===== src/rtl/qu_common_pkg.sv =====
// Shared front-end types: program counters, fetch queue entries and fetch FSM states.
package qu_common;

  typedef logic [31:0] pc_t;

  localparam int unsigned INSTR_WIDTH_DEFAULT    = 32;
  localparam pc_t         RESET_PC_DEFAULT       = 32'h0000_0000;
  localparam int unsigned FETCH_IQ_DEPTH_DEFAULT = 4;

  typedef struct packed {
    pc_t                            pc;
    logic [INSTR_WIDTH_DEFAULT-1:0] instr;
  } fetch_entry_t;

  typedef enum logic {
    FETCH_RUN   = 1'b0,
    FETCH_FAULT = 1'b1
  } fetch_state_e;

  function automatic pc_t pc_word_align(input pc_t pc);
    return pc & ~pc_t'(3);
  endfunction

endpackage


===== src/rtl/fetch_queue.sv =====
// Synchronous FIFO of fetch entries; head is read combinationally from storage.
module fetch_queue
  import qu_common::*;
#(
  parameter int unsigned DEPTH = FETCH_IQ_DEPTH_DEFAULT,
  localparam int unsigned PW = $clog2(DEPTH),
  localparam int unsigned CW = $clog2(DEPTH) + 1
) (
  input  logic         i_clk,
  input  logic         i_rst,
  input  logic         i_push,
  input  fetch_entry_t i_push_dat,
  input  logic         i_pop,
  input  logic         i_flush,
  output logic [CW-1:0] o_count,
  output fetch_entry_t o_head
);

  fetch_entry_t  r_mem [DEPTH];
  logic [PW-1:0] r_wr_ptr;
  logic [PW-1:0] r_rd_ptr;
  logic [CW-1:0] r_count;

  // DEPTH is a power of two, so pointer wrap is plain binary overflow.
  always_ff @(posedge i_clk) begin
    if (i_rst) begin
      r_wr_ptr <= '0;
      r_rd_ptr <= '0;
      r_count  <= '0;
      for (int i = 0; i < int'(DEPTH); i++) r_mem[i] <= '0;
    end else if (i_flush) begin
      r_wr_ptr <= '0;
      r_rd_ptr <= '0;
      r_count  <= '0;
    end else begin
      if (i_push) begin
        r_mem[r_wr_ptr] <= i_push_dat;
        r_wr_ptr        <= r_wr_ptr + 1'b1;
      end
      if (i_pop) r_rd_ptr <= r_rd_ptr + 1'b1;
      r_count <= r_count + CW'(i_push) - CW'(i_pop);
    end
  end

  assign o_count = r_count;
  assign o_head  = r_mem[r_rd_ptr];

endmodule


===== src/rtl/fetch.sv =====
// Sequential instruction fetch feeding decode through a small queue; redirect flushes and restarts.
// QU_FETCH_MISALIGN_CHECK_EN adds a FAULT state and the fetch_fault port for misaligned redirects.
module fetch
  import qu_common::*;
#(
  parameter int unsigned INSTR_WIDTH = INSTR_WIDTH_DEFAULT,
  parameter int unsigned IQ_DEPTH    = FETCH_IQ_DEPTH_DEFAULT,
  parameter pc_t         RESET_PC    = RESET_PC_DEFAULT
) (
  input  logic                   clk,
  input  logic                   rst,
  output logic                   imem_en,
  output pc_t                    imem_addr,
  input  logic [INSTR_WIDTH-1:0] imem_rdata,
  input  logic                   redirect,
  input  pc_t                    redirect_pc,
  output logic                   instr_valid,
  input  logic                   decode_ready,
  output logic [INSTR_WIDTH-1:0] instr_out,
  output pc_t                    pc_out
`ifdef QU_FETCH_MISALIGN_CHECK_EN
  ,
  output logic                   fetch_fault
`endif
);

  localparam int unsigned CW = $clog2(IQ_DEPTH) + 1;

  fetch_state_e  r_state;
  fetch_state_e  w_state_nxt;
  pc_t           r_fetch_pc;
  pc_t           r_resp_pc;
  logic          r_inflight;
  logic          r_kill;
  pc_t           w_redirect_pc;
  logic          w_misaligned;
  logic          w_issue;
  logic          w_valid;
  logic          w_push;
  logic          w_pop;
  logic [CW-1:0] w_count;
  fetch_entry_t  w_push_dat;
  fetch_entry_t  w_head;

`ifdef QU_FETCH_MISALIGN_CHECK_EN
  assign w_redirect_pc = redirect_pc;
  assign w_misaligned  = |redirect_pc[1:0];
  assign fetch_fault   = (r_state == FETCH_FAULT);
`else
  assign w_redirect_pc = pc_word_align(redirect_pc);
  assign w_misaligned  = 1'b0;
`endif

  // Queued entries plus the word in flight may never exceed the queue, so a push always fits.
  always_comb begin
    w_state_nxt = r_state;
    w_issue     = 1'b0;
    w_valid     = 1'b0;
    w_pop       = 1'b0;
    w_push      = 1'b0;
    if (redirect) w_state_nxt = w_misaligned ? FETCH_FAULT : FETCH_RUN;
    w_issue = !rst && !redirect && (r_state == FETCH_RUN) &&
              ((w_count + CW'(r_inflight)) < CW'(IQ_DEPTH));
    w_valid = (w_count != '0) && !redirect;
    w_pop   = w_valid && decode_ready;
    w_push  = r_inflight && !r_kill && !redirect && !rst;
  end

  always_ff @(posedge clk) begin
    if (rst) begin
      r_state    <= FETCH_RUN;
      r_fetch_pc <= RESET_PC;
      r_resp_pc  <= RESET_PC;
      r_inflight <= 1'b0;
      r_kill     <= 1'b0;
    end else begin
      r_state    <= w_state_nxt;
      r_inflight <= w_issue;
      if (w_issue) r_resp_pc <= r_fetch_pc;
      // A word arriving during the redirect cycle is blocked from the push directly;
      // kill covers any request that would still be outstanding across the flush edge.
      if (redirect) begin
        r_fetch_pc <= w_redirect_pc;
        r_kill     <= w_issue;
      end else begin
        if (w_issue) r_fetch_pc <= r_fetch_pc + 32'd4;
        if (r_inflight) r_kill <= 1'b0;
      end
    end
  end

  assign w_push_dat = '{pc: r_resp_pc, instr: imem_rdata};

  fetch_queue #(
    .DEPTH(IQ_DEPTH)
  ) u_queue (
    .i_clk      (clk),
    .i_rst      (rst),
    .i_push     (w_push),
    .i_push_dat (w_push_dat),
    .i_pop      (w_pop),
    .i_flush    (redirect),
    .o_count    (w_count),
    .o_head     (w_head)
  );

  assign imem_en     = w_issue;
  assign imem_addr   = r_fetch_pc;
  assign instr_valid = w_valid;
  assign instr_out   = w_head.instr;
  assign pc_out      = w_head.pc;

endmodule

===== config.mk =====
export PLATFORM = asap7
export DESIGN_NAME = fetch
export DESIGN_NICKNAME = d
export VERILOG_FILES = /design/src/rtl/qu_common_pkg.sv /design/src/rtl/fetch_queue.sv /design/src/rtl/fetch.sv
export SDC_FILE = /design/constraint.sdc
export NUM_CORES = 1
export LEC_CHECK = 0
export ABC_AREA = 0
export BUFFER_PORTS_ARGS = -buffer_cell BUFx3_ASAP7_75t_R
export CORE_ASPECT_RATIO = 0.9
export CORE_MARGIN = 1
export CORE_UTILIZATION = 62
export CORNER = BC
export CTS_BUF_LIST = BUFx16f_ASAP7_75t_R
export DETAILED_ROUTE_END_ITERATION = 16
export PLACE_DENSITY = 0.85
export SLEW_MARGIN = 25
export SYNTH_ARGS = -nofsm -noshare
export SYNTH_HDL_FRONTEND = slang
export SYNTH_SLANG_ARGS = --single-unit

===== constraint.sdc =====
# times in ps, capacitances in fF
create_clock -name clk -period 480 [get_ports clk]
set_input_delay 48 -clock clk [delete_from_list [all_inputs] [get_ports clk]]
set_output_delay 48 -clock clk [all_outputs]
set_load 2 [all_outputs]

# == Word-level counts from Yosys, hierarchy flattened ==
# Memories as Yosys holds them, arrays and structs flattened. A register that Yosys moved wholly into a read port is not among the register bits.
# Cells that the tools add are included.
# word_totals
ff_bits,73
ramBits,256
out_inout_bits,98
mem_count,1
# classes
add_sub_neg,6
order_cmp,1
n_mux,15
reduce_logical,15
# memory_table
memory,words,width,read_ports,rd_clocked_by_memory_dff,write_ports,line_no,source
u_queue.r_mem,4,64,1,1,4,fetch_queue.sv:19,fetch_entry_t r_mem [DEPTH];
# op_table
op,n
$mux W32,2
$mux W64,1
$reduce_or A64 Y1,1
$add A32 B3 Y32 const B,1
$mux W1,9
$logic_and A1 B1 Y1,7
$add A3 B1 Y3,2
$mux W2,3
$add A2 B1 Y2 const B,2
$reduce_bool A2 Y1,2
$logic_not A1 Y1,3
$lt A3 B3 Y1 const B,1
$reduce_bool A3 Y1,1
$sub A3 B1 Y3,1
$reduce_or A2 Y1,1

# == Logic depth before layout (Yosys ltp) ==
# Gate-level depths: netlist of the first run.
# depth
word_depth,10
depth_mapped,9

# == Cells and area by module ==
# A second synthesis of the first run with hierarchy kept.
# unflattened
hier_cells,1983
hier_area_um2,246.650
# by_module_without_submodules
module,instances,cells_each,area_each_um2,seq_area_each_um2
fetch_queue,1,1562,196.378,77.274
fetch,1,421,50.272,17.788

# == Least setup slack after synthesis of the first run ==
# Ideal clock, no wire load.
# synth_timing
path_kind,input to register
start,input redirect
end,register u_queue.r_count[2] (netlist: u_queue.o_count[2])
arrival_time_ps,241.4
t_required_ps,465.0
slack_ps,223.5
stages,9
path_buffers,3
path_cell_list,BUFx2 -> NOR3x1 -> BUFx2 -> BUFx2 -> OR2x2 -> FAx1 -> XNOR2x2 -> XNOR2x2 -> AND2x2
# synth_via
elab_chain_cells,5
word_cells_on_any_way,8
classes_between,add/sub: 2; reduce/logical: 6
# synth_rtl
element,line_no,source
"start, declared",fetch.sv:15,"input logic redirect,"
$logic_not A1 Y1,"fetch.sv:64, fetch.sv:66",
$logic_and A1 B1 Y1 (2 in series),fetch.sv:66,w_push = r_inflight && !r_kill && !redirect && !rst;
$add A3 B1 Y3,fetch_queue.sv:41,r_count <= r_count + CW'(i_push) - CW'(i_pop);
$sub A3 B1 Y3,fetch_queue.sv:41,
"end signal, assigned",fetch_queue.sv:41,
"end, declared",fetch_queue.sv:22,logic [CW-1:0] r_count;
# Parallel ways exist; a longest one is shown, timed or not.
# A chain may end at the register's enable or synchronous reset.

==> results.toml, run 1 <==
[die]
die_w_um = 21.9
start_util_pct = 62.5
io_pins = 166
die_area_um2 = 436
core.rowCount = 66
core_area_um2 = 353
dieHeight_um = 19.9

[timing]
max_slew.worst_pin.slew_ps = 228
setup_viol = 0
drv_slew = 0
hold_viol = 0
finalSetupTns_ps = 0
fmax_mhz = 2370
relSlewSlack_pct = 28.8
finalCritPeriodShare_pct = 87.9
rsz0062_at_grt = "no"
finClkSkew_ps = 7.12
period_needed_ps = 422

[synth]
yosysTopAreaCellShare_pct = 42.0
ys_seq_elements = 318
synth_area_per_cell_um2 = 0.126
synthAdderAreaFrac_pct = 0.0924
synth_compound_area_share_pct = 31.6
netlist_instances = 1747
async_flop_share_pct = 0
synth_xor_area_share_pct = 0.653
synth_comb_area_leader = "compound AO/OA/AOI/OAI gates"
yosysSeqAreaShare_pct = 42.0
synth_cell_types = 37
synth_area_um2 = 221
synth_warnings = 1
synth.area.top_cells = "DFFHQNx1 42%, OAI21x1 9.1%, AO21x1 8.8%"
synthSimpleGateAreaFrac_pct = 16.1
synth_ff_type = "DFFHQNx1"
yosys.area.top_type = "DFFHQNx1"

[cts]
cts_setup_buffers = 0
post_cts_resized = 0
clkLatencyLatePin_ps = 57
htreeDepth = 1
clk_pin_slew_worst_paths_ps = 16
cts_tree = "built"
cts_made_buffers = 17
cts-root-buf = "BUFx16f"
cts_buffer_depth = 3
clock_sinks = 318
hold_buffers = 0

[worst_setup_path]
crit_path_start_kind = "register"
r2r_setup_slack_ps = 169
endpoint_kind = "output pin"
crit_type = "register to output pin"
path_max_fanout = 143
critPathRequiredTime_ps = 432
cp.arrival_ps = 374

[power_and_ir_drop]
power.switching_w = 0.000498
vdd_drop_max_v = 0.00559
pwr-share-comb_pct = 9.4
p_sw_share_pct = 25.2
intPower_w = 0.00148
pwr-share-seq_pct = 53.5
p_leak_nw = 156
clock_power_share_pct = 37.1
powerDensity_nw_per_um2 = 8370

[layout]
final_common_cell = "DFFHQNx1"
utilization_pct = 66.9
drive_gt1_share_pct = 25.7
final_nets = 1846
syn_to_final_growth_pct = 6.93
final_cell_mix = "317 x DFFHQNx1, 220 x AO21x1, 182 x INVx1"
num_antenna_cells = 0

[grt]
grt_usage_pct = 12.5
overflow = 0
grt_max_degree = 144
first_global_vias = 14200
grt_pass1_wl_mm = 7.20

[drt]
route.detailed.drc = 0
first_iter_violations = 505
antenna_left = 0
routed_via_density = 8.34
drt_wl_total_mm = 4.61
routed-via-count = 16000
wire_per_inst_um = 2.40
dr.pass1.iters = 4

[placed_design]
routabilityCongestion = 0.548
numPortBuffers = 159
dpl.hpwl_mm = 2.83

[run_status]
status = "completed"

[flow_run]
drv_cap = 0

[worst_hold_path]
hold_class = "input port to register"
-- kinds of logic (layout without fill, tap and decap cells) --
family / Yosys count / after routing
compound gates: 662 / 662
xor+xnor: 9 / 9
fa+ha+maj: 1 / 1
buf+inv: 356 / 393
flops: 318 / 318
other cells: 1 / 4
simple gates: 400 / 400
-- metal layers --
metal | routed length, µm | track usage (%)
M2 | 1720 | 30.8
M3 | 2190 | 24.9
M4 | 599 | 3.20
M5 | 106 | 1.63
M6 | 0 | 0
M7 | 0 | 0
-- cells in the mapped netlist, drive strengths merged (2+ instances only) --
cell type and count:
NOR2 84, OR5 2, AO32 20, AOI21 17, OR2 7, AND2 6, OR4 10, XOR2 3
AO221 2, AO22 5, BUF 172, AND4 3, AOI211 2, OAI21 172, OA21 120, DFFHQN 318
AND3 65, OR3 144, NAND2 74, OA31 4, AO21 222, NOR3 4, OA211 95, INV 184
XNOR2 6
-- final timing paths --
path	endpoint	startpoint	cells after the start
setup / recovery	pc_out[29]	register	4
hold / removal	imem_addr[6]	redirect_pc[6]	3
setup reg to reg	u_queue.r_mem[1][15]	r_inflight	5
hold reg to reg	u_queue.r_mem[3][56]	u_queue.r_mem[3][56]	1
-- critical path: stages, from the launching register on --
cell and delay [ps]:
DFFHQNx3 90, BUFx24 51, OA211x2 59, AO21x1 18
BUFx3 15
-- area by class of cell --
class                           count  area [µm²]
Tap cell                          132        3.85
Clock buffer                       18        5.77
Multi-Input combinational cell   1072         107
Timing Repair Buffer              180        16.6
Tie cell                            4       0.175
Fill cell                        1792         117
Clock inverter                     11        1.65
Inverter                          184        8.08
Sequential cell                   318        92.8
-- power by group through the flow --
stage	sequential [W]	clock (W)	combinational, W
3_5_place_dp	0.00109	0	0.000184
4_1_cts	0.00106	0.000732	0.000184
2_1_floorplan	0.00108	0	0.000140
3_3_place_gp	0.00109	0	0.000182
6_report	0.00106	0.000732	0.000186
5_1_grt	0.00106	0.000757	0.000193
-- flip-flops by register name (all words and copies together), names as in the netlist, named ones only --
| register | flops |
|---|---|
| imem_addr | 30 |
| r_inflight | 1 |
| u_queue.r_wr_ptr | 2 |
| r_resp_pc | 30 |
| u_queue.o_count | 3 |
| u_queue.r_rd_ptr | 2 |
| u_queue.r_mem | 248 |
-- per-stage QoR --
step,hold WS [ps],worst slack (ps),cells,total power [W],cell area [µm²]
finish,3.88,58.2,1919,0.00198,236
global placement,34.7,135,1889,0.00127,228
CTS,2.30,123,1918,0.00198,236
detailed placement,35.0,134,1889,0.00128,228
floorplan,34.0,224,1750,0.00122,221
global route,3.68,94.9,1919,0.00201,236
Note: power is estimated with default switching activity, not from simulation.
==> inputs of run 2 (changes only) <==
--- a/config.mk
+++ b/config.mk
@@ -9,11 +9,10 @@
 export BUFFER_PORTS_ARGS = -buffer_cell BUFx3_ASAP7_75t_R
 export CORE_ASPECT_RATIO = 0.9
 export CORE_MARGIN = 1
-export CORE_UTILIZATION = 62
+export CORE_UTILIZATION = 35
 export CORNER = BC
 export CTS_BUF_LIST = BUFx16f_ASAP7_75t_R
 export DETAILED_ROUTE_END_ITERATION = 16
-export PLACE_DENSITY = 0.85
 export SLEW_MARGIN = 25
 export SYNTH_ARGS = -nofsm -noshare
 export SYNTH_HDL_FRONTEND = slang
==> results.toml, run 2 (same netlist as run 1, synthesis figures left out) <==
[cts]
post_cts_resized = 0
clk_pin_slew_worst_paths_ps = 17
clkLatencyLatePin_ps = 61
cts-root-buf = "BUFx16f"
cts_tree = "built"
cts_made_buffers = 19
cts_setup_buffers = 0
cts_buffer_depth = 3
htreeDepth = 1
clock_sinks = 318

[layout]
final_common_cell = "DFFHQNx1"
largest_reg_flops = 248
drive_gt1_share_pct = 26.2
final_cell_mix = "316 x DFFHQNx1, 220 x AO21x1, 186 x INVx1"
regMostFlops = "u_queue.r_mem"
final_nets = 1858
num_antenna_cells = 0
syn_to_final_growth_pct = 8.57

[drt]
first_iter_violations = 423
dr.pass1.iters = 4
route.detailed.drc = 0
drt_wl_total_mm = 5.26
antenna_left = 0
routed_via_density = 7.89
wire_per_inst_um = 2.60
routed-via-count = 15900

[grt]
grt_pass1_wl_mm = 7.89
overflow = 0
grt_usage_pct = 8.38
grt_max_degree = 86
first_global_vias = 14100

[placed_design]
routabilityCongestion = 0.534
pre_cts_slack_ps = 139
numPortBuffers = 159
dpl.hpwl_mm = 3.25

[worst_setup_path]
slowest_stage = "DFFHQNx3"
cp.arrival_ps = 300
r2r_end = "u_queue.r_mem[2][17]"
r2r_setup_slack_ps = 181
path_max_fanout = 46
path_cells = "BUFx6f > OA211x2 > AO21x1 > BUFx3"
endpoint_kind = "output pin"
crit_type = "register to output pin"
rr_startpoint = "r_inflight"
cpPeakStageDelay_ps = 93
crit_path_start_kind = "register"
critPathRequiredTime_ps = 432
reg2reg_depth = 5

[timing]
drv_slew = 0
timing.final.ws_setup_ps = 132
fmax_mhz = 2870
rsz0062_at_grt = "no"
finClkSkew_ps = 6.64
hold_viol = 0
max_slew.worst_pin.slew_ps = 188
period_needed_ps = 348
finalCritPeriodShare_pct = 72.6
setup_viol = 0
finalSetupTns_ps = 0
relSlewSlack_pct = 41.2

[die]
dieHeight_um = 25.8
core.rowCount = 87
core_area_um2 = 620
start_util_pct = 35.6
die_area_um2 = 736
die_w_um = 28.5
io_pins = 166

[worst_hold_path]
min_to = "u_queue.r_mem[1][31]"
hold_start = "imem_rdata[31]"
whs_path_depth = 2
hold_class = "input port to register"

[flow_run]
drv_cap = 0

[power_and_ir_drop]
powerDensity_nw_per_um2 = 8500
vdd_drop_max_v = 0.00333
p_leak_nw = 158

[run_status]
status = "completed"
run 2: cell types whose count changed in the layout (fill, tap and decap cells not counted), sizes merged:
cell | previous run | this run
BUF | 198 | 211
CKINVDC | 3 | 1
INV | 192 | 195
run 2: timing repair:
| action | CTS | global route |
|---|---|---|
| hold buffers | 2 | 0 |
| endpoints found under the setup margin | 0 | 0 |
| endpoints found under the hold margin | 2 | 0 |
run 2: area by class of cell:
cell class | count | area [µm²]
fillers | 2973 | 380
clock inverters | 12 | 1.11
tie cells | 4 | 0.175
flip-flops and latches | 318 | 92.8
repair buffers | 190 | 17.3
clock buffers | 21 | 6.74
inverters | 184 | 8.08
well taps | 218 | 6.36
multi-input cells | 1072 | 107
run 2: worst max path at each step:
stage	end	slack [ps]	cells past startpoint
finish	pc_out[22]	132	4
global route	imem_en	126	5
detailed placement	imem_addr[25]	139	6
floorplan	u_queue.o_count[2]	224	9
global placement	imem_addr[25]	140	6
CTS	instr_out[0]	112	5
run 2: metal layers:
layer / vias to the layer above / wire length [µm] / track usage [%] / share of wire [%]
M3: 860 / 2360 / 15.6 / 45
M1: 6036 / - / - / -
M5: 2 / 115 / 1.25 / 2.2
M6: 0 / 0 / 0 / 0
M2: 8929 / 2310 / 22.0 / 44
M7: - / 0 / 0 / 0
M4: 109 / 474 / 2.04 / 9.0
run 2: critical path: cells and delay by family, from the launching register on:
kind,cells,cell delay (ps)
DFF,1,93
AOI/OAI and AO/OA,2,60
buffers and inverters,2,52
run 2: where the power goes:
group	internal, W	switching, W	leakage [nW]	total, W
logic	0.0000872	0.000100	97.9	0.000187
registers	0.00103	0.0000275	52.3	0.00106
clock network	0.000411	0.000380	7.47	0.000791
run 2: through the flow:
| stage | area (µm²) | power [W] | std cells | hold WS [ps] | util [%] |
|---|---|---|---|---|---|
| after floorplan | 221 | 0.00122 | 1750 | 34.0 | - |
| after global placement | 231 | 0.00128 | 1982 | 34.7 | 37.3 |
| after detailed placement | 231 | 0.00128 | 1982 | 35.0 | 37.3 |
| after CTS | 239 | 0.00205 | 2017 | 0.642 | 38.6 |
| after global routing | 240 | 0.00209 | 2019 | 1.85 | 38.7 |
| final | 240 | 0.00204 | 2019 | 2.95 | 38.7 |
